### config.mk
export PLATFORM = asap7
export DESIGN_NAME = multicycle_control_flat
export DESIGN_NICKNAME = d
export VERILOG_FILES = /design/src/rtl/multicycle_control_if.sv /design/src/rtl/multicycle_control.sv /design/src/flat_wrapper.sv
export SDC_FILE = /design/constraint.sdc
export NUM_CORES = 1
export LEC_CHECK = 0
export ABC_CLOCK_PERIOD_IN_PS = 305
export BUFFER_PORTS_ARGS = -buffer_cell BUFx2_ASAP7_75t_R
export CORE_MARGIN = 1.5
export CORE_UTILIZATION = 25
export CORNER = TC
export DETAILED_ROUTE_END_ITERATION = 8
export PLACE_DENSITY_LB_ADDON = 0.25
export SLEW_MARGIN = 20
export SYNTH_ARGS = -nofsm -noshare
export SYNTH_HDL_FRONTEND = slang
export SYNTH_SLANG_ARGS = --single-unit
### constraint.sdc
# times in ps, capacitances in fF
create_clock -name clk -period 305 [get_ports clk]
set_clock_uncertainty 20 [all_clocks]
set_input_delay 15.25 -clock clk [delete_from_list [all_inputs] [get_ports clk]]
set_output_delay 15.25 -clock clk [all_outputs]
set_load 1 [all_outputs]
### src/rtl/multicycle_control_if.sv
// Control-path bundle between the multicycle controller and its datapath.
// master = controller side, slave = datapath side.
interface multicycle_control_if;
    logic [5:0] Opcode;
    logic       Zero;
    logic       MemReady;

    logic       MemReq;
    logic       IorD;
    logic       MemWrite;
    logic       IRWrite;
    logic       PCWrite;
    logic       RegWrite;
    logic       RegDst;
    logic       MemtoReg;
    logic       ALUSrcA;
    logic [1:0] ALUSrcB;
    logic [1:0] ALUop;
    logic [1:0] PCSrc;
    logic       Fault;
    logic [3:0] State;

    modport master (
        input  Opcode, Zero, MemReady,
        output MemReq, IorD, MemWrite, IRWrite, PCWrite,
               RegWrite, RegDst, MemtoReg,
               ALUSrcA, ALUSrcB, ALUop, PCSrc, Fault, State
    );

    modport slave (
        output Opcode, Zero, MemReady,
        input  MemReq, IorD, MemWrite, IRWrite, PCWrite,
               RegWrite, RegDst, MemtoReg,
               ALUSrcA, ALUSrcB, ALUop, PCSrc, Fault, State
    );
endinterface

### src/rtl/multicycle_control.sv
// Moore control FSM for a multicycle MIPS-style datapath with a
// handshaked memory (MemReady) and a fault pulse for unknown opcodes.
module multicycle_control (
    input  logic                 clk,
    input  logic                 rst_n,
    multicycle_control_if.master bus
);

    typedef enum logic [3:0] {
        FETCH  = 4'd0,
        DECODE = 4'd1,
        MEMADR = 4'd2,
        MEMRD  = 4'd3,
        MEMWB  = 4'd4,
        MEMWR  = 4'd5,
        EXEC   = 4'd6,
        ALUWB  = 4'd7,
        BRANCH = 4'd8,
        ADDIEX = 4'd9,
        ADDIWB = 4'd10,
        JUMP   = 4'd11
    } state_e;

    localparam logic [5:0] OP_RTYPE = 6'b000000;
    localparam logic [5:0] OP_LW    = 6'b100011;
    localparam logic [5:0] OP_SW    = 6'b101011;
    localparam logic [5:0] OP_BEQ   = 6'b000100;
    localparam logic [5:0] OP_ADDI  = 6'b001000;
    localparam logic [5:0] OP_J     = 6'b000010;

    state_e     state_q, state_d;
    logic [5:0] opcode_q, opcode_d;

    function automatic logic opcode_supported(input logic [5:0] op);
        case (op)
            OP_RTYPE, OP_LW, OP_SW, OP_BEQ, OP_ADDI, OP_J: opcode_supported = 1'b1;
            default:                                      opcode_supported = 1'b0;
        endcase
    endfunction

    // Reset pulls the machine back to FETCH at once, even mid memory access.
    always_ff @(posedge clk or negedge rst_n) begin
        if (!rst_n) begin
            state_q  <= FETCH;
            opcode_q <= 6'd0;
        end else begin
            state_q  <= state_d;
            opcode_q <= opcode_d;
        end
    end

    always_comb begin
        state_d  = state_q;
        opcode_d = opcode_q;
        case (state_q)
            FETCH: begin
                if (bus.MemReady) state_d = DECODE;
            end
            DECODE: begin
                opcode_d = bus.Opcode;
                case (bus.Opcode)
                    OP_LW, OP_SW: state_d = MEMADR;
                    OP_RTYPE:     state_d = EXEC;
                    OP_BEQ:       state_d = BRANCH;
                    OP_ADDI:      state_d = ADDIEX;
                    OP_J:         state_d = JUMP;
                    default:      state_d = FETCH;
                endcase
            end
            // The live Opcode may already have moved on; use the DECODE copy.
            MEMADR: state_d = (opcode_q == OP_LW) ? MEMRD : MEMWR;
            MEMRD: begin
                if (bus.MemReady) state_d = MEMWB;
            end
            MEMWB:  state_d = FETCH;
            MEMWR: begin
                if (bus.MemReady) state_d = FETCH;
            end
            EXEC:   state_d = ALUWB;
            ALUWB:  state_d = FETCH;
            BRANCH: state_d = FETCH;
            ADDIEX: state_d = ADDIWB;
            ADDIWB: state_d = FETCH;
            JUMP:   state_d = FETCH;
            default: state_d = FETCH;
        endcase
    end

    // Strobes are held low for the whole time reset is asserted.
    always_comb begin
        bus.MemReq   = 1'b0;
        bus.IorD     = 1'b0;
        bus.MemWrite = 1'b0;
        bus.IRWrite  = 1'b0;
        bus.PCWrite  = 1'b0;
        bus.RegWrite = 1'b0;
        bus.RegDst   = 1'b0;
        bus.MemtoReg = 1'b0;
        bus.ALUSrcA  = 1'b0;
        bus.ALUSrcB  = 2'b00;
        bus.ALUop    = 2'b00;
        bus.PCSrc    = 2'b00;
        bus.Fault    = 1'b0;
        if (rst_n) begin
            case (state_q)
                FETCH: begin
                    bus.MemReq  = 1'b1;
                    bus.ALUSrcB = 2'b01;
                    bus.IRWrite = bus.MemReady;
                    bus.PCWrite = bus.MemReady;
                end
                DECODE: begin
                    bus.ALUSrcB = 2'b11;
                    bus.Fault   = ~opcode_supported(bus.Opcode);
                end
                MEMADR: begin
                    bus.ALUSrcA = 1'b1;
                    bus.ALUSrcB = 2'b10;
                end
                MEMRD: begin
                    bus.MemReq = 1'b1;
                    bus.IorD   = 1'b1;
                end
                MEMWB: begin
                    bus.RegWrite = 1'b1;
                    bus.MemtoReg = 1'b1;
                end
                MEMWR: begin
                    bus.MemReq   = 1'b1;
                    bus.IorD     = 1'b1;
                    bus.MemWrite = 1'b1;
                end
                EXEC: begin
                    bus.ALUSrcA = 1'b1;
                    bus.ALUop   = 2'b10;
                end
                ALUWB: begin
                    bus.RegWrite = 1'b1;
                    bus.RegDst   = 1'b1;
                end
                BRANCH: begin
                    bus.ALUSrcA = 1'b1;
                    bus.ALUop   = 2'b01;
                    bus.PCSrc   = 2'b01;
                    bus.PCWrite = bus.Zero;
                end
                ADDIEX: begin
                    bus.ALUSrcA = 1'b1;
                    bus.ALUSrcB = 2'b10;
                end
                ADDIWB: begin
                    bus.RegWrite = 1'b1;
                end
                JUMP: begin
                    bus.PCSrc   = 2'b10;
                    bus.PCWrite = 1'b1;
                end
                default: begin
                end
            endcase
        end
    end

    assign bus.State = state_q;

endmodule
### src/flat_wrapper.sv
// flat-port wrapper written by rule: the top's interface ports become plain ports
module multicycle_control_flat 
  (clk, rst_n, bus_Opcode, bus_Zero, bus_MemReady, bus_MemReq, bus_IorD, bus_MemWrite, bus_IRWrite, bus_PCWrite, bus_RegWrite, bus_RegDst, bus_MemtoReg, bus_ALUSrcA, bus_ALUSrcB, bus_ALUop, bus_PCSrc, bus_Fault, bus_State);
  multicycle_control_if bus_i ();
  input  logic clk;
  input  logic rst_n;
  input wire logic [$bits(bus_i.Opcode)-1:0] bus_Opcode;
  input wire logic [$bits(bus_i.Zero)-1:0] bus_Zero;
  input wire logic [$bits(bus_i.MemReady)-1:0] bus_MemReady;
  output wire logic [$bits(bus_i.MemReq)-1:0] bus_MemReq;
  output wire logic [$bits(bus_i.IorD)-1:0] bus_IorD;
  output wire logic [$bits(bus_i.MemWrite)-1:0] bus_MemWrite;
  output wire logic [$bits(bus_i.IRWrite)-1:0] bus_IRWrite;
  output wire logic [$bits(bus_i.PCWrite)-1:0] bus_PCWrite;
  output wire logic [$bits(bus_i.RegWrite)-1:0] bus_RegWrite;
  output wire logic [$bits(bus_i.RegDst)-1:0] bus_RegDst;
  output wire logic [$bits(bus_i.MemtoReg)-1:0] bus_MemtoReg;
  output wire logic [$bits(bus_i.ALUSrcA)-1:0] bus_ALUSrcA;
  output wire logic [$bits(bus_i.ALUSrcB)-1:0] bus_ALUSrcB;
  output wire logic [$bits(bus_i.ALUop)-1:0] bus_ALUop;
  output wire logic [$bits(bus_i.PCSrc)-1:0] bus_PCSrc;
  output wire logic [$bits(bus_i.Fault)-1:0] bus_Fault;
  output wire logic [$bits(bus_i.State)-1:0] bus_State;
  assign bus_i.Opcode = bus_Opcode;
  assign bus_i.Zero = bus_Zero;
  assign bus_i.MemReady = bus_MemReady;
  assign bus_MemReq = bus_i.MemReq;
  assign bus_IorD = bus_i.IorD;
  assign bus_MemWrite = bus_i.MemWrite;
  assign bus_IRWrite = bus_i.IRWrite;
  assign bus_PCWrite = bus_i.PCWrite;
  assign bus_RegWrite = bus_i.RegWrite;
  assign bus_RegDst = bus_i.RegDst;
  assign bus_MemtoReg = bus_i.MemtoReg;
  assign bus_ALUSrcA = bus_i.ALUSrcA;
  assign bus_ALUSrcB = bus_i.ALUSrcB;
  assign bus_ALUop = bus_i.ALUop;
  assign bus_PCSrc = bus_i.PCSrc;
  assign bus_Fault = bus_i.Fault;
  assign bus_State = bus_i.State;
  multicycle_control u_core (.clk(clk), .rst_n(rst_n), .bus(bus_i));
endmodule
# Word-level counts from Yosys, hierarchy flattened
# Index checks and enable logic that the tools add are counted.
# op_classes
add_sub_neg	0
mul	0
div	0
n_lt_le_gt_ge	0
eq_ne	20
shifts	0
mux	35
n_bitwise	1
reduce_logical	10
# ops
op	count
one-hot mux 4 bit (7 select lines)	1
2-to-1 mux 1 bit	22
one-hot mux 4 bit (5 select lines)	1
== test 6 bit (second input constant)	3
== test 4 x 3 -> 1 bit (second input constant)	4
== test 4 bit (second input constant)	4
2-to-1 mux 4 bit	3
== test 4 x 2 -> 1 bit (second input constant)	2
one-hot mux 2 bit (2 select lines)	2
== test 6 x 2 -> 1 bit (second input constant)	1
== test 6 x 3 -> 1 bit (second input constant)	1
== test 6 x 4 -> 1 bit (second input constant)	1
zero test 6 bit	1
2-to-1 mux 2 bit	3
!= test 2 bit (second input constant)	3
one-hot mux 2 bit (3 select lines)	1
OR reduction 2 bit	3
OR reduction 3 bit	2
OR reduction 6 bit	1
== test 4 x 1 -> 1 bit (second input constant)	1
zero test 4 bit	1
OR reduction 4 bit	1
2-to-1 mux 3 bit	1
one-hot mux 1 bit (3 select lines)	1
2 further kinds	2
# word_totals
regBits	10
latchBits	0
ram_bits	0
mem_bits_ro	0
input_bits	10
out_inout_bits	20
elab_cells	68
mem_count	0

# Logic depth before layout (Yosys ltp)
# Gate-level depths: netlist of run 1.
# depth
word_depth	8
mapped_depth	6
mapped_depth_nobuf	5

# Least setup slack after synthesis of run 1
# Ideal clock, no wire load.
# synth_path
kind	register -> register
start	register u_core.state_q[0], in the netlist u_core.bus.State[0]
end	register u_core.state_q[2], in the netlist u_core.bus.State[2]
setup_time_ps	24.3
arrival_ps	184.0
required_ps	260.7
slack_ps	76.7
path_stages_with_launch	7
path_buffers	1
synth_period_minus_slack_ps	228.3
cell_sequence	DFFASRHQNx1 > INVx1 > BUFx3 > NAND2x1 > OA21x2 > OR3x1 > OAI21x1
# synth_between
elab_chain_cells	3
word_cells_on_any_way	12
classes_between	eq/ne (9); mux (1); reduce/logical (2)
# synth_rtl
element	line_no	text
start: declaration	multicycle_control.sv:31	state_e state_q, state_d;
start signal: assignment	multicycle_control.sv:47	state_q <= state_d;
== test 4 x 3 -> 1 bit, or another cell as far along	multicycle_control.sv:55	case (state_q)
!= test 2 bit (no line)	-	
AND reduction 3 bit (no line)	-	
# Parallel ways exist; a longest one is shown, timed or not.
# A chain may end at the register's enable or synchronous reset.

# Worst setup path in the final report of run 1
# layout_path
start	register u_core.state_q[0], in the netlist u_core.bus.State[0]
end	output port bus_ALUSrcB[1]
# layout_between
elab_chain_cells	4
word_cells_on_any_way	7
classes_between	eq/ne (3); mux (2); reduce/logical (2)
# layout_rtl
element	line_no	text
== test 4 x 2 -> 1 bit / == test 4 bit (equally long branches)	multicycle_control.sv:105	case (state_q)
OR reduction 2 bit (no line)	-	
one-hot mux 2 bit (3 select lines) (*)	multicycle_control.sv:105	
2-to-1 mux 2 bit (*)	multicycle_control.sv:104	if (rst_n) begin
end: declaration	flat_wrapper.sv:19	output wire logic [$bits(bus_i.ALUSrcB)-1:0] bus_ALUSrcB;
# Mark *: on every way between the ends. The rest lies on a longest branch, timed or not.

==> results.tsv, run 1 <==
stage	metric	value	unit
outcome	status	completed	
routing	First-pass DRT Iterations	4	
routing	Vias/cell	5.634	
synth	Compound-Gate Fraction of Synth Area	21.20	%
layout	layout cell share with drive strength beyond 1	49.34	%
sta	fin. max-slew vios	0	
sta	Final Hold Viols	0	
global_route	vias in the first global route	1097	
setup_path	WP buf/inv	3	
synth	cell taking the most area after synthesis	DFFASRHQNx1	
setup_path	worst endpoint data arrival time	262	ps
routing	routed length per instance	1.545	microns
synth	synth cell count leaders	AO21x1 (13), DFFASRHQNx1 (10), NOR2x1 (9)	
routing	post-detailed-route count of antenna-violating nets	0	
placement	gpl congestion	0.4838	
setup_path	CP max stage delay	61	ps
floorplan	die width	10.04	microns
synth	sequential area share after synthesis	30.62	%
routing	DRT Wirelength	312	microns
min_path	Hold Path Class	input port to flop	
synth	synth top area cells	DFFASRHQNx1 (31%), AO21x1 (9.2%), NOR2x1 (6.4%)	
power_and_ir_drop	Overall Power	0.0001432	W
power_and_ir_drop	Sequential Power Share	37.4	%
floorplan	Site Rows	25	
clocking	clk root buf	BUFx2	
placement	Detail Placement HPWL	250.7	microns
routing	Initial DRC Count	34	
placement	IO buf count	29	
setup_path	CP startpoint kind	flop	
sta	Final period util	97.51	%
synth	Synth Flop Type	DFFASRHQNx1	
global_route	Total GRT Usage	3.822	%
routing	M2 Wirelength	109	microns
run	Max-Cap Viols	0	
power_and_ir_drop	LEAKAGE	14.20	nW
clocking	clk sinks	10	
routing	WL M4	19	microns
sta	fmax	3.363	GHz
sta	Tmin final	297.4	ps
floorplan	Ports	30	
floorplan	Core Region	47.39	sq um
setup_path	most frequent cell on the critical path	INVx1	
power_and_ir_drop	clock share of power	16.0	%
synth	Synth cell types	30	
clocking	Clock Tree Buf Depth	2	
layout	Syn-to-layout area delta	39.34	%
global_route	grt total ovfl	0	
clocking	CTS clk-pin slew, worst paths	19	ps
power_and_ir_drop	switching pwr	0.00005459	W
routing	highest routed layer	M5	
synth	Synth top area share	30.62	%
synth	main combinational cell family by area after synthesis	simple AND/OR/NAND/NOR gates	
floorplan	Initial Util	26.12	%
sta	worst-margin pin slew	105.8	ps
setup_path	critical path's top delay family	buffers and inverters	
synth	syn_area_per_cell	0.1226	sq um
synth	simple-gate portion of the synthesized area	36.63	%
synth	Cells after Synth	101	
synth	top-count cell post-synth	AO21x1	
power_and_ir_drop	Power Density	8305	nW/um^2
routing	vias	1138	
sta	Worst slew margin	66.92	%
routing	detailed-route DRC error count	0	
power_and_ir_drop	Logic pwr share	46.6	%
setup_path	critical path capture point type	output pin	
setup_path	CP Max Fanout	11	
synth	post-synthesis adder-cell area fraction	0	%
global_route	largest net degree at the start of global routing	13	
synth	xor/xnor share of the synthesized area	2.591	%
floorplan	die area	100.7	sq um
clocking	clock latency on the worst-skew pair	39	ps
global_route	first-pass GRT wire length	493	microns
synth	flops & latches, synth	10	
setup_path	CP Cell Sequence	INVx1 -> NAND2x1 -> INVx1 -> OA211x2 -> BUFx2	
layout	# fillers	257	
sta	setup violators final	0	
setup_path	Setup Crit Path Kind	flop to output pin	
synth	async set-reset flop share out of synthesis	100.0	%
floorplan	Die Span Y	10.04	microns
power_and_ir_drop	Max VDD drop	1.123	mV
power_and_ir_drop	cell internal pwr	0.00008864	W
setup_path	worst endpoint required time	270	ps
clocking	depth of the CTS H-tree	1	
setup_path	Slowest-stage cell, CP	DFFASRHQNx1	
power_and_ir_drop	Sw Share	38.11	%
synth	synthesized area	12.38	sq um
layout	Final #Nets	164	
layout	# diodes	0	
routing	M3 routed WL	164	microns
synth	yosys warns	1	
clocking	TritonCTS Buffers	3	
sta	unrepaired setup endpoints after global routing	no	
sta	setup TNS	0	ps
clocking	CTS tree	built	
-- worst register-to-register path, delay by kind of cell, from the launching register on --
family,cells,stage delay [ps]
and+or+nand+nor,2,113
DFF,1,63
buffers and inverters,1,45
AOI/OAI and AO/OA,1,26
-- routing by layer --
| metal | track usage (%) | vias to the layer above |
|---|---|---|
| M4 | 0.6083 | 24 |
| M1 | - | 453 |
| M7 | 0 | - |
| M5 | 2.099 | 0 |
| M6 | 0 | 0 |
| M2 | 7.695 | 594 |
| M3 | 8.058 | 67 |
-- final timing paths --
path                                                 start                               to  slack [ps]  depth (start not counted)
min in group asynchronous                            rst_n  u_core.bus.State[1]$_DFFE_PN0P_          14                          4
hold reg to reg             u_core.opcode_q[4]$_DFFE_PN0P_   u_core.opcode_q[4]$_DFFE_PN0P_          56                          2
setup reg to reg           u_core.bus.State[0]$_DFFE_PN0P_   u_core.opcode_q[0]$_DFFE_PN0P_          33                          4
setup / recovery           u_core.bus.State[0]$_DFFE_PN0P_                   bus_ALUSrcB[1]           8                          5
hold / removal                               bus_Opcode[2]   u_core.opcode_q[2]$_DFFE_PN0P_         0.4                          3
max in group asynchronous                            rst_n   u_core.opcode_q[3]$_DFFE_PN0P_         229                          4
-- final cells by class --
cell class / instances / area [sq um] / share of cell area [%]
multi-input cells: 75 / 7.480 / 43.36
repair buffers: 46 / 3.441 / 19.95
inverters: 8 / 0.4228 / 2.451
flip-flops and latches: 10 / 3.791 / 21.98
well taps: 50 / 1.458 / 8.453
tie cells: 10 / 0.4374 / 2.536
clock buffers: 3 / 0.2187 / 1.268
-- state kept, by name, summed over array words and instances, names as in the netlist --
signal / flops
u_core.bus.State: 4
u_core.opcode_q: 6
-- metrics by stage --
stage	util, %	cells	hold slack (ps)	instance area [sq um]	setup WS [ps]
3_5_place_dp	33.88	186	5.658	16.05	29.98
6_report	36.40	202	0.4474	17.25	7.609
3_3_place_gp	33.88	186	4.718	16.05	35.08
2_1_floorplan	-	110	-25.91	12.77	76.75
5_1_grt	36.40	202	0.3386	17.25	1.194
4_1_cts	36.25	201	0.1038	17.18	9.722
-- timing repair --
item | 4_1_cts | 5_1_grt
hold endpoints to repair | 17 | 1
gates resized for setup | 0 | 0
endpoints found under the setup margin | 1 | 0
setup buffers | 2 | 0
hold buffers | 10 | 1
-- cells by family (layout without fill, tap and decap cells) --
logic type,count (synthesis),after routing
AO/OA/AOI/OAI,26,26
AND/OR/NAND/NOR,47,47
flip-flops,10,10
other,1,10
buffers and inverters,15,57
XOR/XNOR,2,2
-- cell usage in the layout (no fill, tap or decap), types with 5 or more instances in the layout --
master       count
NOR2x1           9
AND4x1           7
INVx1            5
AO21x1          13
DFFASRHQNx1     10
NAND2x1          5
BUFx2           43
AND2x2           5
OA21x2           7
BUFx3            6
AND3x1           7
TIEHIx1         10
-- power by group through the flow --
| stage | clock [W] | combinational (W) | sequential (W) |
|---|---|---|---|
| 2_1_floorplan | 0 | 0.0000514 | 0.0000534 |
| 3_3_place_gp | 0 | 0.0000628 | 0.0000550 |
| 3_5_place_dp | 0 | 0.0000631 | 0.0000552 |
| 4_1_cts | 0.0000230 | 0.0000667 | 0.0000538 |
| 5_1_grt | 0.0000246 | 0.0000699 | 0.0000544 |
| 6_report | 0.0000229 | 0.0000667 | 0.0000536 |
Power figures use the tool's default switching activity.
==> run 2, diff against run 1 <==
--- a/config.mk
+++ b/config.mk
@@ -11,7 +11,8 @@
 export CORE_UTILIZATION = 25
 export CORNER = TC
 export DETAILED_ROUTE_END_ITERATION = 8
-export PLACE_DENSITY_LB_ADDON = 0.25
+export RECOVER_POWER = 100
+export SETUP_SLACK_MARGIN = 40.0
 export SLEW_MARGIN = 20
 export SYNTH_ARGS = -nofsm -noshare
 export SYNTH_HDL_FRONTEND = slang
==> run 2 against run 1 <==
Compared with the run above: cell count up 7.9%; worst setup slack better by 13 ps; fmax up 4.7%; via count up 11%; critical path depth up 2; non-clock buffer count up 15; wire length up 7.7%; clock-buffer cell count up 1; power up 15%; highest routed layer unchanged; die area unchanged; sequential share of layout area down 2.3 points; clock power up 50%.
==> results.tsv, run 2 (synthesized netlist as in run 1, its figures left out) <==
stage	metric	value	unit	change
layout	Syn-to-layout area delta	55.72	%	
routing	M2 Wirelength	136	microns	+25%
layout	Largest register FFs	6		unchanged
sta	Worst slew margin	67.47	%	+0.54 points
clocking	CTS tree	built		
floorplan	Core Region	47.39	sq um	unchanged
floorplan	Die Span Y	10.04	microns	unchanged
layout	fin cells	218		+7.9%
min_path	Hold Path Class	input port to flop		
floorplan	die area	100.7	sq um	unchanged
routing	First-pass DRT Iterations	2		-2
routing	DRT Wirelength	336	microns	+7.7%
placement	Detail Placement HPWL	248.6	microns	-0.84%
clocking	Clock Tree Buf Depth	2		unchanged
floorplan	Initial Util	26.12	%	unchanged
setup_path	critical path capture point type	output pin		
clocking	CTS clk-pin slew, worst paths	20	ps	about the same
run	Max-Cap Viols	0		unchanged
power_and_ir_drop	LEAKAGE	17.74	nW	+25%
sta	Final Hold Viols	0		unchanged
clocking	TritonCTS Buffers	3		unchanged
clocking	clk sinks	10		unchanged
setup_path	worst endpoint data arrival time	249	ps	-13 ps
routing	M3 routed WL	152	microns	-7.3%
placement	gpl congestion	0.4911		+1.5%
global_route	largest net degree at the start of global routing	16		+3
floorplan	die width	10.04	microns	unchanged
sta	Tmin final	284.2	ps	-13.23 ps
sta	fin. max-slew vios	0		unchanged
clocking	clk root buf	BUFx2		
clocking	depth of the CTS H-tree	1		unchanged
routing	routed length per instance	1.541	microns	-0.21%
routing	post-detailed-route count of antenna-violating nets	0		unchanged
placement	placed instance count	186		unchanged
layout	layout cell share with drive strength beyond 1	55.36	%	+6.0 points
routing	vias	1267		+11%
layout	commonest non-fill, non-tap cells in the layout	BUFx2 (48), AO21x1 (13), BUFx3 (10), DFFASRHQNx1 (10), TIEHIx1 (10)		
setup_path	CP Max Fanout	6		-5
routing	detailed-route DRC error count	0		unchanged
routing	WL M4	42	microns	+120%
outcome	status	completed		
layout	final instance area	19.27	sq um	+12%
layout	Top reg by flops	u_core.opcode_q		
setup_path	CP max stage delay	56	ps	-5 ps
global_route	Total GRT Usage	4.098	%	+0.28 points
sta	setup violators final	0		unchanged
sta	unrepaired setup endpoints after global routing	yes		
sta	Final period util	93.17	%	-4.3 points
power_and_ir_drop	Power Density	8544	nW/um^2	+2.9%
placement	Post-Place Cell Area	16.05	sq um	unchanged
setup_path	worst endpoint required time	270	ps	about the same
setup_path	most frequent cell on the critical path	BUFx2		
placement	IO buf count	29		unchanged
clocking	clock latency on the worst-skew pair	40	ps	about the same
sta	setup TNS	0	ps	unchanged
power_and_ir_drop	Max VDD drop	1.732	mV	+54%
floorplan	Ports	30		unchanged
global_route	first-pass GRT wire length	540	microns	+9.5%
global_route	grt total ovfl	0		unchanged
sta	worst-margin pin slew	104.1	ps	-1.743 ps
floorplan	Site Rows	25		unchanged
layout	Final #Nets	179		+9.1%
routing	Vias/cell	5.812		+3.2%
layout	most common library cell in the layout ignoring fill and taps	BUFx2		
setup_path	CP startpoint kind	flop		
setup_path	Setup Crit Path Kind	flop to output pin		
setup_path	CP Cell Sequence	BUFx2 -> BUFx2 -> BUFx6f -> NAND2x1 -> NOR2x1 -> OA21x2 -> BUFx2		
layout	# diodes	0		unchanged
routing	Initial DRC Count	20		-41%
global_route	vias in the first global route	1163		+6.0%
sta	fmax	3.519	GHz	+4.7%
setup_path	Slowest-stage cell, CP	DFFASRHQNx1		
==> run 2: layout make-up <==
type                       count  area, sq um
multi-input combinational     75        7.757
inverter                       8       0.4374
fill                         254        28.11
clock buffer                   4       0.3937
sequential                    10        3.791
timing repair buffer          61        5.001
tie                           10       0.4374
tap                           50        1.458
==> run 2: what timing repair did <==
action                     in CTS  in global routing
hold endpoints to repair       17                  1
hold buffers                   12                  1
resized for setup              18                  7
setup endpoints to repair      21                 18
gates cloned                    0                  0
setup buffers                  15                  0
pin swaps                       7                  6
==> run 2: path summary, 6_finish.rpt <==
kind	cells after the start	slack, ps	endpoint	from
min reg2reg	2	56	u_core.opcode_q[4]$_DFFE_PN0P_	u_core.opcode_q[4]$_DFFE_PN0P_
max	7	21	bus_ALUSrcA	u_core.bus.State[1]$_DFFE_PN0P_
min in group asynchronous	4	12	u_core.bus.State[0]$_DFFE_PN0P_	rst_n
min	3	1	u_core.opcode_q[1]$_DFFE_PN0P_	bus_Opcode[1]
max in group asynchronous	4	231	u_core.opcode_q[3]$_DFFE_PN0P_	rst_n
max reg2reg	6	22	u_core.opcode_q[2]$_DFFE_PN0P_	u_core.bus.State[1]$_DFFE_PN0P_
==> run 2: routing by layer <==
metal  track usage, %  part of all wire, %  up-vias
M7                  0                    0        -
M6                  0                    0        0
M5              1.092                  1.5        0
M4              1.663                   13       10
M3              7.810                   45       81
M2              9.309                   40      692
M1                  -                    -      484
==> run 2: critical path, delay by kind of cell, from the launching register on <==
kind	cells	cell delay, ps
flops	1	56
buf+inv	4	102
simple gates	2	26
compound gates	1	25
==> run 2: power by group <==
part / total (W) / internal, W / leakage (nW) / switching, W
registers: 0.0000537 / 0.0000454 / 1.62 / 0.00000839
logic: 0.0000766 / 0.0000403 / 15.7 / 0.0000362
clock network: 0.0000344 / 0.0000209 / 0.443 / 0.0000135
total: 0.000165 / 0.000107 / 17.7 / 0.0000581
==> run 2: metrics by stage <==
| stage | utilization (%) | setup WS, ps | hold WS, ps | power [W] |
|---|---|---|---|---|
| after global routing | 40.68 | 10.02 | 0.8300 | 0.0001713 |
| after detailed placement | 33.88 | 35.12 | 21.94 | 0.0001181 |
| after global placement | 33.88 | 36.01 | 22.58 | 0.0001175 |
| after CTS | 40.83 | 30.49 | 1.062 | 0.0001662 |
| final | 40.68 | 20.84 | 1.281 | 0.0001647 |
| after floorplan | - | 76.75 | -25.91 | 0.0001048 |
==> run 3, diff against run 2 <==
--- a/config.mk
+++ b/config.mk
@@ -10,10 +10,11 @@
 export CORE_MARGIN = 1.5
 export CORE_UTILIZATION = 25
 export CORNER = TC
+export CTS_BUF_LIST = BUFx4_ASAP7_75t_R
 export DETAILED_ROUTE_END_ITERATION = 8
 export RECOVER_POWER = 100
 export SETUP_SLACK_MARGIN = 40.0
-export SLEW_MARGIN = 20
+export SLEW_MARGIN = 10
 export SYNTH_ARGS = -nofsm -noshare
 export SYNTH_HDL_FRONTEND = slang
 export SYNTH_SLANG_ARGS = --single-unit
==> run 3 against run 2 <==
Compared with the run above: via count up 2.8%; global-route usage rose by 0.064 points; non-clock buffer count grew 4; register-to-register slack gained 5 ps; die area stayed put; fmax fell by 1.2%; worst setup slack worse by 3.4 ps; cell count grew 1.8%; core utilization rose by 0.18 points; power decreased by 1.2%; first-iteration DRC count fell by 5.0%; critical path type unchanged.
==> results.tsv, run 3 (synthesized netlist as in run 1, its figures left out) <==
stage	metric	value	unit	change
setup_path	CP Max Fanout	6		unchanged
setup_path	Slowest-stage cell, CP	DFFASRHQNx1		
placement	gpl congestion	0.4911		unchanged
setup_path	worst endpoint required time	270	ps	about the same
layout	Top reg by flops	u_core.opcode_q		
power_and_ir_drop	switching pwr	0.00005876	W	+1.2%
power_and_ir_drop	clock share of power	19.9	%	-1.0 points
routing	First-pass DRT Iterations	2		unchanged
routing	post-detailed-route count of antenna-violating nets	0		unchanged
global_route	largest net degree at the start of global routing	13		-3
power_and_ir_drop	Power Density	8406	nW/um^2	-1.6%
setup_path	Worst R2R Start	u_core.bus.State[1]$_DFFE_PN0P_		
layout	final instance area	19.36	sq um	+0.45%
global_route	grt total ovfl	0		unchanged
clocking	clock latency on the worst-skew pair	48	ps	+8 ps
outcome	status	completed		
clocking	CTS clk-pin slew, worst paths	15	ps	-5 ps
placement	placed instance count	186		unchanged
setup_path	CP Cell Sequence	BUFx2 -> BUFx2 -> NAND2x2 -> AND3x1 -> OA211x2 -> BUFx3		
setup_path	most frequent cell on the critical path	BUFx2		
min_path	hold path depth	4		+1
min_path	Hold Path Class	input port to flop		
sta	Final period util	94.29	%	+1.1 points
clocking	TritonCTS Buffers	3		unchanged
routing	Vias/cell	5.869		+0.99%
setup_path	critical path capture point type	output pin		
setup_path	depth of the most critical reg-to-reg path	6		unchanged
run	Max-Cap Viols	0		unchanged
clocking	clk root buf	BUFx4		
sta	Final Hold Viols	0		unchanged
power_and_ir_drop	cell internal pwr	0.0001040	W	-2.4%
power_and_ir_drop	Max VDD drop	1.883	mV	+8.7%
global_route	Total GRT Usage	4.162	%	+0.064 points
layout	layout cell share with drive strength beyond 1	56.98	%	+1.6 points
floorplan	Site Rows	25		unchanged
sta	unrepaired setup endpoints after global routing	yes		
layout	# diodes	0		unchanged
routing	detailed-route DRC error count	0		unchanged
clocking	Clock Tree Buf Depth	2		unchanged
setup_path	CP max stage delay	55	ps	about the same
clocking	depth of the CTS H-tree	1		unchanged
placement	IO buf count	29		unchanged
layout	fin cells	222		+1.8%
sta	Tmin final	287.6	ps	+3.425 ps
setup_path	FF-to-FF setup slack	27	ps	+5 ps
sta	fin. max-slew vios	0		unchanged
sta	worst-margin pin slew	103.3	ps	-0.7786 ps
floorplan	Initial Util	26.12	%	unchanged
floorplan	die area	100.7	sq um	unchanged
power_and_ir_drop	LEAKAGE	17.53	nW	-1.2%
floorplan	Die Span Y	10.04	microns	unchanged
layout	Final #Nets	183		+2.2%
sta	Hold WS	6.128	ps	+4.847 ps
layout	Largest register FFs	6		unchanged
clocking	CTS tree	built		
setup_path	Setup Crit Path Kind	flop to output pin		
clocking	clk sinks	10		unchanged
routing	vias	1303		+2.8%
floorplan	Ports	30		unchanged
placement	Detail Placement HPWL	248.6	microns	unchanged
layout	# fillers	258		+1.6%
layout	most common library cell in the layout ignoring fill and taps	BUFx2		
setup_path	CP startpoint kind	flop		
global_route	vias in the first global route	1184		+1.8%
power_and_ir_drop	Sw Share	36.10	%	+0.84 points
sta	fmax	3.477	GHz	-1.2%
layout	commonest non-fill, non-tap cells in the layout	BUFx2 (50), AO21x1 (13), BUFx3 (12)		
routing	DRT Wirelength	342	microns	+1.8%
power_and_ir_drop	Logic pwr share	47.1	%	+0.6 points
min_path	Worst Hold Endpoint	u_core.opcode_q[4]$_DFFE_PN0P_		
routing	Initial DRC Count	19		-5.0%
routing	routed length per instance	1.541	microns	about the same
setup_path	worst r2r dst	u_core.opcode_q[2]$_DFFE_PN0P_		
layout	Syn-to-layout area delta	56.42	%	
min_path	hold path startpoint	bus_Opcode[4]		
sta	Worst slew margin	67.71	%	+0.24 points
sta	setup violators final	0		unchanged
floorplan	Core Region	47.39	sq um	unchanged
global_route	first-pass GRT wire length	547	microns	+1.3%
power_and_ir_drop	Sequential Power Share	33.0	%	+0.4 points
floorplan	die width	10.04	microns	unchanged
placement	Post-Place Cell Area	16.05	sq um	unchanged
setup_path	worst endpoint data arrival time	252	ps	+3 ps
sta	setup TNS	0	ps	unchanged
[run 3: cell types whose count changed in the layout (fill, tap and decap cells not counted), sizes merged]
cell  change
INV       +1
BUF       +3
[run 3: worst max-delay path by stage]
| stage | from | slack [ps] | to |
|---|---|---|---|
| 2_1_floorplan | u_core.bus.State[0]$_DFFE_PN0P_ | 77 | u_core.bus.State[2]$_DFFE_PN0P_ |
| 3_3_place_gp | u_core.bus.State[1]$_DFFE_PN0P_ | 36 | bus_PCWrite |
| 3_5_place_dp | u_core.bus.State[1]$_DFFE_PN0P_ | 35 | bus_PCWrite |
| 4_1_cts | u_core.bus.State[1]$_DFFE_PN0P_ | 24 | bus_PCWrite |
| 5_1_grt | u_core.bus.State[1]$_DFFE_PN0P_ | 10 | bus_MemReq |
| 6_report | u_core.bus.State[1]$_DFFE_PN0P_ | 17 | bus_MemReq |
[run 3: what timing repair did]
item	CTS	global route
pin swaps	8	4
hold buffers	15	0
endpoints found under the hold margin	18	0
setup buffers	15	2
setup endpoints to repair	21	20
gates resized for setup	20	6
[run 3: through the flow]
| stage | power (W) | setup slack, ps | utilization, % |
|---|---|---|---|
| after global placement | 0.0001175 | 36.01 | 33.88 |
| after CTS | 0.0001651 | 24.02 | 41.29 |
| after floorplan | 0.0001048 | 76.75 | - |
| after global routing | 0.0001695 | 9.792 | 40.86 |
| after detailed placement | 0.0001181 | 35.12 | 33.88 |
| final | 0.0001628 | 17.41 | 40.86 |
[run 3: critical path, delay by kind of cell (launching register included)]
kind | cells | cell delay [ps]
and+or+nand+nor | 2 | 47
buffers and inverters | 3 | 76
AOI/OAI and AO/OA | 1 | 26
DFF | 1 | 55
[run 3: power by group through the flow]
| stage | sequential (W) | clock (W) | combinational [W] |
|---|---|---|---|
| CTS | 0.0000542 | 0.0000329 | 0.0000780 |
| global route | 0.0000546 | 0.0000346 | 0.0000803 |
| finish | 0.0000537 | 0.0000324 | 0.0000766 |
| global placement | 0.0000554 | 0 | 0.0000620 |
| detailed placement | 0.0000553 | 0 | 0.0000628 |
| floorplan | 0.0000534 | 0 | 0.0000514 |
[run 3: metal layers]
| metal | vias to the layer above | global-route usage (%) | wire [microns] |
|---|---|---|---|
| M7 | - | 0 | 0 |
| M6 | 0 | 0 | 0 |
| M5 | 0 | 0.9656 | 5 |
| M4 | 10 | 1.865 | 37 |
| M3 | 77 | 8.058 | 155 |
| M2 | 724 | 9.273 | 143 |
| M1 | 492 | - | - |
[run 3: cell type report]
type                       count  area [sq um]  share of cell area (%)
tap                           50         1.458                   7.530
clock buffer                   3        0.3062                   1.581
clock inverter                 1       0.05832                  0.3012
multi-input combinational     75         7.757                   40.06
sequential                    10         3.791                   19.58
inverter                       8        0.4520                   2.334
timing repair buffer          65         5.103                   26.36
tie                           10        0.4374                   2.259
